==> config.mk <==
export PLATFORM = asap7
export DESIGN_NAME = edge_pulse_bank_flat
export DESIGN_NICKNAME = d
export VERILOG_FILES = /design/src/rtl/edge_pulse_pkg.sv /design/src/rtl/edge_pulse_bank_if.sv /design/src/rtl/edge_pulse_chan.sv /design/src/rtl/edge_pulse_bank.sv /design/src/flat_wrapper.sv
export SDC_FILE = /design/constraint.sdc
export NUM_CORES = 1
export LEC_CHECK = 0
export CAP_MARGIN = 20
export CORE_MARGIN = 1
export CORE_UTILIZATION = 55
export CORNER = TC
export DETAILED_ROUTE_END_ITERATION = 10
export DONT_BUFFER_PORTS = 1
export PLACE_DENSITY_LB_ADDON = 0.1
export RECOVER_POWER = 50
export SETUP_SLACK_MARGIN = 40.0
export SLEW_MARGIN = 25
export SYNTH_ARGS = -nofsm -noshare
export SYNTH_HDL_FRONTEND = slang
export SYNTH_SLANG_ARGS = --single-unit
==> constraint.sdc <==
# times in ps, capacitances in fF
create_clock -name clk -period 153 [get_ports clk]
set_clock_uncertainty 5 [all_clocks]
set_input_delay 7.65 -clock clk [delete_from_list [all_inputs] [get_ports clk]]
set_output_delay 7.65 -clock clk [all_outputs]
set_load 1 [all_outputs]
==> src/rtl/edge_pulse_pkg.sv <==
// Shared types and helpers for the edge pulse bank: the per-channel edge
// select encoding and the counter width helper used by every channel.
package edge_pulse_pkg;

  typedef enum logic [1:0] {
    EDGE_NONE = 2'd0,
    EDGE_RISE = 2'd1,
    EDGE_FALL = 2'd2,
    EDGE_BOTH = 2'd3
  } edge_mode_e;

  // Bits needed to hold values 0..max_val; never less than one bit.
  function automatic int cnt_width(input int max_val);
    int w;
    if (max_val < 1) begin
      w = 1;
    end else begin
      w = $clog2(max_val + 1);
    end
    return w;
  endfunction

  // True when an accepted transition to level 'rise' qualifies under mode m.
  function automatic logic mode_allows(input edge_mode_e m, input logic rise);
    logic ok;
    case (m)
      EDGE_NONE: ok = 1'b0;
      EDGE_RISE: ok = rise;
      EDGE_FALL: ok = ~rise;
      EDGE_BOTH: ok = 1'b1;
      default:   ok = 1'b0;
    endcase
    return ok;
  endfunction

endpackage

==> src/rtl/edge_pulse_bank_if.sv <==
// Bundle of the channel-vector signals between the raw-input side (master)
// and the edge pulse bank (slave).
interface edge_pulse_bank_if #(
  parameter int CHANNELS = 4
);
  logic [CHANNELS-1:0]   in;
  logic [2*CHANNELS-1:0] mode;
  logic [CHANNELS-1:0]   clr;
  logic [CHANNELS-1:0]   out;
  logic [CHANNELS-1:0]   level;
  logic [CHANNELS-1:0]   sticky;
  logic                  any_out;

  modport master (
    output in, mode, clr,
    input  out, level, sticky, any_out
  );

  modport slave (
    input  in, mode, clr,
    output out, level, sticky, any_out
  );
endinterface

==> src/rtl/edge_pulse_chan.sv <==
// One channel: optional synchroniser, debounce filter, edge qualification,
// retriggerable pulse stretcher and a sticky event flag.
module edge_pulse_chan
  import edge_pulse_pkg::*;
#(
  parameter int SYNC_STAGES = 2,
  parameter int DEBOUNCE    = 4,
  parameter int PULSE_W     = 1
) (
  input  logic       clk,
  input  logic       reset,
  input  logic       in,
  input  edge_mode_e mode,
  input  logic       clr,
  output logic       out,
  output logic       level,
  output logic       sticky
);

  localparam int DCW = cnt_width(DEBOUNCE);
  localparam int PCW = cnt_width(PULSE_W);
  localparam logic [DCW-1:0] DCNT_MAX = DCW'(DEBOUNCE - 1);
  localparam logic [PCW-1:0] PCNT_LOAD = PCW'(PULSE_W);

  logic           s_s;
  logic           filt_q, filt_d;
  logic [DCW-1:0] dcnt_q, dcnt_d;
  logic [PCW-1:0] pcnt_q, pcnt_d;
  logic           sticky_q, sticky_d;
  logic           out_q, out_d;
  logic           trans_s;
  logic           event_s;

  generate
    if (SYNC_STAGES == 0) begin : g_nosync
      assign s_s = in;
    end else begin : g_sync
      logic [SYNC_STAGES-1:0] sync_q;
      logic [SYNC_STAGES-1:0] sync_d;

      // Shift the raw input one stage deeper into the synchroniser chain.
      always_comb begin
        sync_d    = sync_q << 1;
        sync_d[0] = in;
      end

      // Synchroniser flops; cleared on reset so a held-high input re-rises.
      always_ff @(posedge clk) begin
        if (reset) begin
          sync_q <= '0;
        end else begin
          sync_q <= sync_d;
        end
      end

      assign s_s = sync_q[SYNC_STAGES-1];
    end
  endgenerate

  // Debounce: accept a new level only after DEBOUNCE consecutive disagreeing samples.
  always_comb begin
    filt_d  = filt_q;
    dcnt_d  = dcnt_q;
    trans_s = 1'b0;
    if (s_s == filt_q) begin
      dcnt_d = '0;
    end else if (dcnt_q == DCNT_MAX) begin
      filt_d  = ~filt_q;
      dcnt_d  = '0;
      trans_s = 1'b1;
    end else begin
      dcnt_d = dcnt_q + DCW'(1);
    end
  end

  assign event_s = trans_s & mode_allows(mode, filt_d);

  // Pulse stretcher and sticky flag; a new event reloads the full width.
  always_comb begin
    if (event_s) begin
      pcnt_d = PCNT_LOAD;
    end else if (pcnt_q != '0) begin
      pcnt_d = pcnt_q - PCW'(1);
    end else begin
      pcnt_d = pcnt_q;
    end

    if (event_s) begin
      sticky_d = 1'b1;
    end else if (clr) begin
      sticky_d = 1'b0;
    end else begin
      sticky_d = sticky_q;
    end

    out_d = (pcnt_d != '0);
  end

  // Channel state and registered outputs.
  always_ff @(posedge clk) begin
    if (reset) begin
      filt_q   <= 1'b0;
      dcnt_q   <= '0;
      pcnt_q   <= '0;
      sticky_q <= 1'b0;
      out_q    <= 1'b0;
    end else begin
      filt_q   <= filt_d;
      dcnt_q   <= dcnt_d;
      pcnt_q   <= pcnt_d;
      sticky_q <= sticky_d;
      out_q    <= out_d;
    end
  end

  assign out    = out_q;
  assign level  = filt_q;
  assign sticky = sticky_q;

endmodule

==> src/rtl/edge_pulse_bank.sv <==
// Bank of independent edge pulse channels with a combined pulse indicator.
module edge_pulse_bank
  import edge_pulse_pkg::*;
#(
  parameter int CHANNELS    = 4,
  parameter int SYNC_STAGES = 2,
  parameter int DEBOUNCE    = 4,
  parameter int PULSE_W     = 1
) (
  input logic               clk,
  input logic               reset,
  edge_pulse_bank_if.slave  bus
);

  logic [CHANNELS-1:0] out_s;
  logic [CHANNELS-1:0] level_s;
  logic [CHANNELS-1:0] sticky_s;

  for (genvar i = 0; i < CHANNELS; i++) begin : g_chan
    edge_pulse_chan #(
      .SYNC_STAGES (SYNC_STAGES),
      .DEBOUNCE    (DEBOUNCE),
      .PULSE_W     (PULSE_W)
    ) u_chan (
      .clk    (clk),
      .reset  (reset),
      .in     (bus.in[i]),
      .mode   (edge_mode_e'(bus.mode[2*i +: 2])),
      .clr    (bus.clr[i]),
      .out    (out_s[i]),
      .level  (level_s[i]),
      .sticky (sticky_s[i])
    );
  end

  assign bus.out     = out_s;
  assign bus.level   = level_s;
  assign bus.sticky  = sticky_s;
  assign bus.any_out = |out_s;

endmodule

==> src/flat_wrapper.sv <==
// flat-port wrapper written by rule: the top's interface ports become plain ports
module edge_pulse_bank_flat import edge_pulse_pkg::*;
#(
  parameter int CHANNELS    = 4,
  parameter int SYNC_STAGES = 2,
  parameter int DEBOUNCE    = 4,
  parameter int PULSE_W     = 1
)
  (clk, reset, bus_in, bus_mode, bus_clr, bus_out, bus_level, bus_sticky, bus_any_out);
  edge_pulse_bank_if #(.CHANNELS(CHANNELS)) bus_i ();
  input logic clk;
  input logic reset;
  input wire logic [$bits(bus_i.in)-1:0] bus_in;
  input wire logic [$bits(bus_i.mode)-1:0] bus_mode;
  input wire logic [$bits(bus_i.clr)-1:0] bus_clr;
  output wire logic [$bits(bus_i.out)-1:0] bus_out;
  output wire logic [$bits(bus_i.level)-1:0] bus_level;
  output wire logic [$bits(bus_i.sticky)-1:0] bus_sticky;
  output wire logic [$bits(bus_i.any_out)-1:0] bus_any_out;
  assign bus_i.in = bus_in;
  assign bus_i.mode = bus_mode;
  assign bus_i.clr = bus_clr;
  assign bus_out = bus_i.out;
  assign bus_level = bus_i.level;
  assign bus_sticky = bus_i.sticky;
  assign bus_any_out = bus_i.any_out;
  edge_pulse_bank #(.CHANNELS(CHANNELS), .SYNC_STAGES(SYNC_STAGES), .DEBOUNCE(DEBOUNCE), .PULSE_W(PULSE_W)) u_core (.clk(clk), .reset(reset), .bus(bus_i));
endmodule
# [Yosys cells after proc, flatten, opt, wreduce, memory -nomap -nowiden]
# Cells that the tools add are included.
[word_totals] register_bits=32 out_inout_bits=13
[classes] n_reduce_logical=13 n_eq_ne=20 n_mux=36 n_addsub=8 bitwise=12
[ops] operator="2-to-1 mux 1 bit" n=32
[ops] operator="== test 2 bit, second input constant" n=8
[ops] operator="case mux 1 bit (4 select lines)" n=4
[ops] operator="adder 3 x 1 -> 3 bit, second input constant" n=4
[ops] operator="== test 3 x 2 -> 1 bit, second input constant" n=4
[ops] operator="OR reduction 3 bit" n=4
[ops] operator="== test 2 x 1 -> 1 bit, second input constant" n=4
[ops] operator="zero test 2 bit" n=4
[ops] operator="NOT 1 bit" n=8
[ops] operator="nonzero test 2 bit" n=4
[ops] operator="bitwise AND 1 bit" n=4
[ops] operator="== test 1 bit" n=4
[ops] operator="OR reduction 4 bit" n=1
[ops] operator="subtractor 1 bit, second input constant" n=4

# [Longest topological paths before layout]
# Gate-level depths: netlist of the first run.
[logic_depth] ltp_word=7 depth_mapped=6 ltp_nobuf=4

# [By module]
# From an unflattened synthesis of the first run, not the netlist that was laid out.
[hier_totals] cells_unflattened=121 area_unflattened_um2=17.656
[modules_own_cells] module="edge_pulse_chan" cells_per_inst=30 area_each_um2=4.389 n_inst=4
[modules_own_cells] module="edge_pulse_bank" cells_per_inst=1 area_each_um2=0.102 n_inst=1

# [Least setup slack after synthesis of the first run]
# OpenSTA, ideal clock, no wires.
[synth_path] path_type="reg-to-reg" startpoint="register u_core.g_chan[1].u_chan.g_sync.sync_q[1]" endpoint="register u_core.g_chan[1].u_chan.dcnt_q[2]" t_arrival_ps=145.7 slack_ps=-17.9 synth_period_minus_slack_ps=170.9 setup_time_ps=20.2 stages_incl_launch_ff=4 path_cell_list="DFFHQNx1 -> XOR2x2 -> AND2x2 -> OA211x2"
[synth_between] elab_chain_cells=2
[synth_rtl] item="start: declaration" line_no="edge_pulse_chan.sv:38" source="logic [SYNC_STAGES-1:0] sync_q;"
[synth_rtl] item="start signal: assignment" line_no="edge_pulse_chan.sv:52" source="sync_q <= sync_d;"
[synth_rtl] item="== test 1 bit" line_no="edge_pulse_chan.sv:65" source="if (s_s == filt_q) begin"
[synth_rtl] item="OR reduction 3 bit (no source line)"
[synth_rtl] item="end signal: assignment" line_no="edge_pulse_chan.sv:109" source="dcnt_q <= dcnt_d;"
[synth_rtl] item="end: declaration" line_no="edge_pulse_chan.sv:27" source="logic [DCW-1:0] dcnt_q, dcnt_d;"
# Every way passes these cells.
# A chain may end at the register's enable or synchronous reset.

# [Worst setup path in the final report of the first run]
[layout_path] startpoint="register u_core.g_chan[3].u_chan.filt_q" endpoint="register u_core.g_chan[3].u_chan.sticky_q"
[layout_between] elab_chain_cells=7 word_cells_on_any_way=10 cone_classes="1 x eq/ne; 5 x mux; 3 x bitwise; 1 x reduce/logical"
[layout_rtl] item="start: declaration" line_no="edge_pulse_chan.sv:26" source="logic filt_q, filt_d;"
[layout_rtl] item="start signal: assignment" line_no="edge_pulse_chan.sv:108" source="filt_q <= filt_d;"
[layout_rtl] item="NOT 1 bit" line_no="edge_pulse_chan.sv:68" source="filt_d = ~filt_q;"
[layout_rtl] item="2-to-1 mux 1 bit" line_no="edge_pulse_chan.sv:67" source="end else if (dcnt_q == DCNT_MAX) begin"
[layout_rtl] item="2-to-1 mux 1 bit" line_no="edge_pulse_chan.sv:65"
[layout_rtl] item="NOT 1 bit" line_no="edge_pulse_pkg.sv:29" source="EDGE_FALL: ok = ~rise;"
[layout_rtl] item="case mux 1 bit (4 select lines)" line_no="edge_pulse_pkg.sv:26" source="case (m)"
[layout_rtl] item="bitwise AND 1 bit (*)" line_no="edge_pulse_chan.sv:76" source="assign event_s = trans_s & mode_allows(mode, filt_d);"
[layout_rtl] item="2-to-1 mux 1 bit or nonzero test 2 bit (tied branches)"
[layout_rtl] item="end signal: assignment" line_no="edge_pulse_chan.sv:111" source="sticky_q <= sticky_d;"
[layout_rtl] item="end: declaration" line_no="edge_pulse_chan.sv:29" source="logic sticky_q, sticky_d;"
# Mark *: on every way between the ends. The rest lies on a longest branch, timed or not.

==> results of run 1 <==
through the flow:
stage / power, mW / hold WS, ps / area (sq um)
final: 0.424 / -58.5 / 23.8
after global routing: 0.434 / -63.2 / 23.8
after CTS: 0.423 / -59.9 / 23.5
after detailed placement: 0.280 / -0.239 / 19.8
after global placement: 0.280 / -0.208 / 19.8
after floorplan: 0.286 / 8.20 / 19.6
logic make-up (layout without fill, tap and decap cells):
| kind of cell | count (synthesis) | after routing | synth area share |
|---|---|---|---|
| AOI/OAI and AO/OA | 16 | 16 | 0.0917 |
| buffers and inverters | 38 | 83 | 0.140 |
| and+or+nand+nor | 41 | 41 | 0.212 |
| DFF | 32 | 32 | 0.489 |
| xor gates and xnor gates | 8 | 8 | 0.0672 |
worst reg2reg max path, stage delays in order, from the launching register on:
cell and delay [ps]:
DFFHQNx1 64, INVx1 20, AND4x2 36, OA21x2 23
AO21x2 16
cell usage in the layout, fill, tap and decap left out, drive strengths merged:
cell type / Yosys / layout
OA211: 8 / 8
AO21: 4 / 4
NOR2: 8 / 8
AND2: 8 / 8
AND4: 9 / 9
NAND2: 4 / 4
NOR3: 4 / 4
XOR2: 8 / 8
BUF: 16 / 61
AND3: 8 / 8
OA21: 4 / 4
INV: 22 / 22
DFFHQN: 32 / 32
area by class of cell:
class	instances	share of cell area
Tap cell	42	0.0515
Sequential cell	32	0.392
Multi-Input combinational cell	65	0.308
Clock buffer	7	0.0251
Inverter	22	0.0454
Timing Repair Buffer	54	0.178
how the worst min path moves through the flow:
stage | startpoint | to | slack (ps) | depth (start not counted)
3_3_place_gp | reset | u_core.g_chan[2].u_chan.g_sync.sync_q[1] | -0.2 | 1
5_1_grt | reset | u_core.g_chan[1].u_chan.g_sync.sync_q[1] | -63 | 1
6_report | reset | u_core.g_chan[2].u_chan.g_sync.sync_q[1] | -58 | 1
3_5_place_dp | reset | u_core.g_chan[1].u_chan.g_sync.sync_q[1] | -0.2 | 1
4_1_cts | reset | u_core.g_chan[1].u_chan.g_sync.sync_q[1] | -60 | 1
2_1_floorplan | bus_in[0] | u_core.g_chan[0].u_chan.g_sync.sync_q[0] | 8 | 1
what timing repair did:
action | CTS | global route
pin swaps | 17 | 11
hold endpoints to repair | 31 | 27
endpoints found under the setup margin | 37 | 37
resized for setup | 1 | 0
setup buffers | 9 | 1
hold buffers | 32 | 2
power groups by stage:
stage	registers [mW]	logic [mW]	clock network (mW)
floorplan	0.263	0.0229	0
global placement	0.263	0.0167	0
finish	0.252	0.0351	0.136
global route	0.252	0.0365	0.145
CTS	0.252	0.0335	0.138
detailed placement	0.263	0.0168	0
flip-flops by register name, summed over array words and instances, names as in the netlist:
name,flops
u_core.g_chan.u_chan.dcnt_q,12
u_core.g_chan.u_chan.g_sync.sync_q,8
u_core.g_chan.u_chan.level,4
u_core.g_chan.u_chan.out,3
u_core.g_chan.u_chan.pcnt_q,1
u_core.g_chan.u_chan.sticky,4
layer usage:
metal  global-route usage  vias to the layer above
M1                      -                      509
M2                  0.107                      595
M3                  0.127                       50
M4                 0.0410                       21
M5                 0.0367                        0
M6                      0                        0
M7                      0                        -
==> run_results.csv, run 1 <==
group,metric,value,unit
global_routing,grtUsageTotal,0.0628,
setup_path,cp.depth,4,
yosys,yosysTopAreaCell,"DFFHQNx1",
setup_path,cpLargestDelayFamily,"flip-flops",
die,start_util,0.577,
route,wl,288,microns
yosys,async_flop_share,0,
yosys,synth.yosys.warnings,1,
setup_path,required,189,ps
timing,tightestPinTransition,40.5,ps
final_layout,diodes,0,
timing,max-slew-margin-rel,0.873,
timing,hold_viol,24,
timing,setup-tns-final,-294,ps
pwr,ir_worst_vdd,12.7,mV
yosys,ys_seq_area_frac,0.489,
placed_design,port_buffers,0,
setup_path,critPathLaunch,"u_core.g_chan[3].u_chan.level",
timing,whs,-58.5,ps
yosys,syn_nets,153,
route,route.detailed.drc,0,
clocking,insertion_delay,50,ps
yosys,yosys-top-cells-count,"DFFHQNx1 (32), INVx1 (21), BUFx2 (12)",
timing,fmax,5810,MHz
final_layout,fin_cells,222,
timing,fin_ws,-19.2,ps
setup_path,path_class,"reg2reg",
setup_path,crit_path_start_kind,"register",
setup_path,critPathCapture,"u_core.g_chan[3].u_chan.sticky",
yosys,synth.most_common_cell,"DFFHQNx1",
setup_path,regToRegStartpoint,"u_core.g_chan[3].u_chan.level",
route,drtAntennaViolNets,0,
pwr,powerDensity,17800,mW/mm^2
global_routing,grt_pass1_wl,468,microns
clocking,h-tree-depth,2,
status,violations,"hold timing, setup timing",
min_path,hp-class,"in2reg",
setup_path,cp_slowest_cell,"DFFHQNx1",
setup_path,end_kind,"register",
route,vias,1175,
setup_path,arrival,209,ps
route,m3_length,138,microns
die,ioPinCount,31,
route,top_layer,"M5",
timing,rsz0062_at_grt,"true",
route,drt-pass1-iter-count,4,
global_routing,grt_pass1_vias,1197,
placed_design,place_inst,171,
setup_path,critPathMaxStageDelay,64,ps
final_layout,seqCellArea,9.33,sq um
pwr,internal_power,329,uW
route,wl_m4,29,microns
placed_design,dpl.hpwl,190,microns
status,status,"finished, violations left",
yosys,ys_types,18,
die,core,33.1,sq um
yosys,synth-seq-cells,32,
pwr,power_frac_seq,0.596,
final_layout,n_fill_cell,165,
global_routing,grt_max_degree,32,
timing,finalCriticalPeriod,172,ps
setup_path,r2r_slack,-19,ps
setup_path,r2r_cells,4,
clocking,cts_inserted_buffers,5,
yosys,syn_area_per_cell,0.141,sq um
die,die_y,7.89,microns
yosys,synth_top_flop_cell,"DFFHQNx1",
final_layout,post-route-util,0.719,
timing,final_max_slew_viol_count,0,
clocking,path_clk_slew,29,ps
setup_path,rr_endpoint,"u_core.g_chan[3].u_chan.sticky",
clocking,cts_tree,"done",
run,max_cap_viol_count,0,
setup_path,crit_buf_inv,1,
timing,period_share,1.13,
pwr,p_leak,23.1,nW
global_routing,grt_overflow_total,0,
die,num_rows,21,
pwr,clockPowerShare,0.321,
route,drt-m2-wl,103,microns
yosys,syn_area,19.1,sq um
timing,final-setup-viol-count,25,
pwr,switching_share,0.223,
placed_design,pre_cts_slack,-19.6,ps
setup_path,crit_chain,"INVx1 -> AND4x2 -> OA21x2 -> AO21x2",
yosys,syn_inst,135,
pwr,p_switching,94.5,uW
route,wl_per_cell,1.30,microns
clocking,clock_sinks,32,
final_layout,drive_gt1_frac,0.544,
placed_design,gp_congestion,0.482,
clocking,clockRootBuffer,"BUFx2",
setup_path,cp_max_fo,3,
route,drt_iter0_markers,23,
final_layout,multi_input_area,7.32,sq um
die,die_w,7.89,microns
pwr,p_comb_frac,0.083,
final_layout,nets,198,
route,avgViaCountPerCell,5.29,
yosys,synth_top_area_frac,0.489,
clocking,cts_buffer_depth,2,
yosys,synth_area_leaders,"DFFHQNx1 (49%), XOR2x2 (6.7%), OA211x2 (4.9%), INVx1 (4.8%), BUFx2 (4.6%)",
die,dieArea,62.3,sq um
final_layout,area_delta_synth_final,24.6,%
(Power assumes the default switching activity.)
==> inputs of run 2 (changes only) <==
--- a/config.mk
+++ b/config.mk
@@ -7,8 +7,9 @@
 export LEC_CHECK = 0
 export CAP_MARGIN = 20
 export CORE_MARGIN = 1
-export CORE_UTILIZATION = 55
+export CORE_UTILIZATION = 54
 export CORNER = TC
+export CTS_CLUSTER_SIZE = 12
 export DETAILED_ROUTE_END_ITERATION = 10
 export DONT_BUFFER_PORTS = 1
 export PLACE_DENSITY_LB_ADDON = 0.1
@@ -17,4 +18,6 @@
 export SLEW_MARGIN = 25
 export SYNTH_ARGS = -nofsm -noshare
 export SYNTH_HDL_FRONTEND = slang
+export SYNTH_HIERARCHICAL = 1
+export SYNTH_MINIMUM_KEEP_SIZE = 0
 export SYNTH_SLANG_ARGS = --single-unit
==> run_results.csv, run 2 <==
group,metric,value,unit
route,wl,346,microns
pwr,finalPower,479,uW
route,drt_iter0_markers,24,
yosys,ys_types,14,
timing,setup-tns-final,-355,ps
route,wl_per_cell,1.44,microns
yosys,synth.yosys.warnings,37,
pwr,switching_share,0.215,
global_routing,grtUsageTotal,0.0752,
die,num_rows,20,
yosys,ys_seq_area_frac,0.528,
placed_design,port_buffers,0,
timing,period_share,1.14,
pwr,power_frac_seq,0.527,
die,start_util,0.577,
final_layout,nets,217,
clocking,insertion_delay,51,ps
setup_path,required,186,ps
pwr,p_leak,25.0,nW
final_layout,final_cell_mix,"BUFx2 (57), DFFHQNx1 (32), BUFx3 (16)",
clocking,clock_sinks,32,
pwr,clockPowerShare,0.384,
min_path,hp-class,"in2reg",
pwr,p_comb_frac,0.089,
yosys,synth_top_flop_cell,"DFFHQNx1",
timing,max-slew-margin-rel,0.840,
final_layout,diodes,0,
clocking,clockRootBuffer,"BUFx2",
timing,hold_viol,1,
pwr,internal_power,376,uW
timing,fin_ws,-21.6,ps
global_routing,grt_pass1_wl,554,microns
final_layout,area_delta_synth_final,43.4,%
run,max_cap_viol_count,0,
clocking,cts_inserted_buffers,5,
final_layout,largest_reg_flops,12,
timing,fmax,5730,MHz
timing,finalCriticalPeriod,175,ps
yosys,synth_area_leaders,"DFFHQNx1 (53%), XOR2x2 (7.3%), OA211x2 (5.3%), AND4x1 (4.6%), AND2x2 (4.0%)",
route,drt-m2-wl,120,microns
global_routing,grt_pass1_vias,1283,
yosys,synth.most_common_cell,"DFFHQNx1",
clocking,cts_tree,"done",
clocking,cts_buffer_depth,2,
clocking,path_clk_slew,32,ps
yosys,syn_area,17.7,sq um
timing,whs,-3.41,ps
final_layout,fin_cells,240,
placed_design,gp_congestion,0.509,
yosys,synth-seq-cells,32,
route,drt-pass1-iter-count,4,
status,status,"finished, violations left",
route,vias,1307,
pwr,ir_worst_vdd,15.0,mV
timing,rsz0062_at_grt,"true",
die,ioPinCount,31,
timing,final-setup-viol-count,24,
route,avgViaCountPerCell,5.45,
setup_path,cp_max_fo,4,
yosys,syn_inst,121,
timing,final_max_slew_viol_count,0,
route,wl_m4,43,microns
final_layout,final_common_cell,"BUFx2",
yosys,syn_area_per_cell,0.146,sq um
status,violations,"hold timing, setup timing",
final_layout,drive_gt1_frac,0.600,
pwr,p_switching,103,uW
die,core,30.6,sq um
route,drtAntennaViolNets,0,
final_layout,largest-register,"u_core/g_chan.u_chan/dcnt_q",
setup_path,path_class,"reg2reg",
setup_path,arrival,208,ps
yosys,syn_nets,139,
timing,tightestPinTransition,51.3,ps
placed_design,dpl.hpwl,206,microns
yosys,yosys-top-cells-count,"DFFHQNx1 (32), INVx1 (16)",
route,m3_length,173,microns
yosys,yosysTopAreaCell,"DFFHQNx1",
yosys,async_flop_share,0,
final_layout,post-route-util,0.827,
die,dieArea,59.6,sq um
route,route.detailed.drc,0,
yosys,synth_top_area_frac,0.528,
die,die_w,7.72,microns
setup_path,end_kind,"register",
setup_path,crit_path_start_kind,"register",
die,die_y,7.72,microns
clocking,h-tree-depth,2,
placed_design,place_inst,173,
global_routing,grt_overflow_total,0,
pwr,powerDensity,18900,mW/mm^2
final_layout,largestRegisters,"u_core/g_chan.u_chan/dcnt_q (12), u_core/g_chan.u_chan/g_sync.sync_q (8)",
global_routing,grt_max_degree,11,
run 2: changes by cell type after synthesis, moves of 2 or more:
cell     previous run  this run
INVx1              21        16
AND4x2              3         0
INVx3               0         8
AND4x1              6         8
BUFx12f             2         0
BUFx2              12         0
run 2: worst max-delay path, stage by stage (launching register included):
cell	delay, ps
DFFHQNx1	70
XOR2x2	42
BUFx3	18
AND3x1	26
run 2: final cells by class:
type                            instances  area, sq um
Timing Repair Buffer                   71         5.63
Tap cell                               40         1.17
Sequential cell                        32         9.33
Inverter                               24         1.27
Clock buffer                            8        0.889
Fill cell                             127         5.29
Multi-Input combinational cell         65         7.04
run 2: cell families after synthesis:
family          count (synthesis)  share of synthesized area
buf+inv                        24                     0.0727
xor+xnor                        8                     0.0727
simple gates                   41                      0.227
compound gates                 16                     0.0991
flops                          32                      0.528
run 2: path summary, 6_finish.rpt:
path	start	to	slack [ps]	depth (start not counted)
setup reg to reg	u_core/g_chan[0].u_chan/g_sync.sync_q[1]	u_core/g_chan[0].u_chan/dcnt_q[1]	-22	3
setup / recovery	u_core/g_chan[0].u_chan/g_sync.sync_q[1]	u_core/g_chan[0].u_chan/dcnt_q[1]	-22	3
hold / removal	reset	u_core/g_chan[1].u_chan/g_sync.sync_q[1]	-3	3
hold reg to reg	u_core/g_chan[3].u_chan/g_sync.sync_q[0]	u_core/g_chan[3].u_chan/g_sync.sync_q[1]	43	1
run 2: stage by stage:
step	hold slack (ps)	cell area, sq um	setup WS [ps]
2_1_floorplan	-1.85	17.7	-17.9
3_3_place_gp	-0.698	19.9	-18.0
3_5_place_dp	-0.613	19.9	-20.2
4_1_cts	0.139	25.1	-22.7
5_1_grt	-4.87	25.3	-28.3
6_report	-3.41	25.3	-21.6
run 2: per-layer routing:
metal | global-route usage | share of wire
M7 | 0 | 0
M4 | 0.0533 | 0.12
M5 | 0.0243 | 0.026
M3 | 0.160 | 0.50
M6 | 0 | 0
M2 | 0.131 | 0.35
run 2: timing repair:
item | 4_1_cts | 5_1_grt
hold buffers | 50 | 2
pin swaps | 14 | 4
setup endpoints to repair | 37 | 37
hold endpoints to repair | 32 | 2
setup buffers | 6 | 1
resized for setup | 3 | 3
run 2: power groups by stage:
| stage | clock network [mW] | registers, mW | logic (mW) |
|---|---|---|---|
| finish | 0.184 | 0.252 | 0.0426 |
| global route | 0.191 | 0.252 | 0.0444 |
| CTS | 0.184 | 0.252 | 0.0409 |
| detailed placement | 0 | 0.263 | 0.0163 |
| global placement | 0 | 0.263 | 0.0161 |
| floorplan | 0 | 0.263 | 0.0120 |
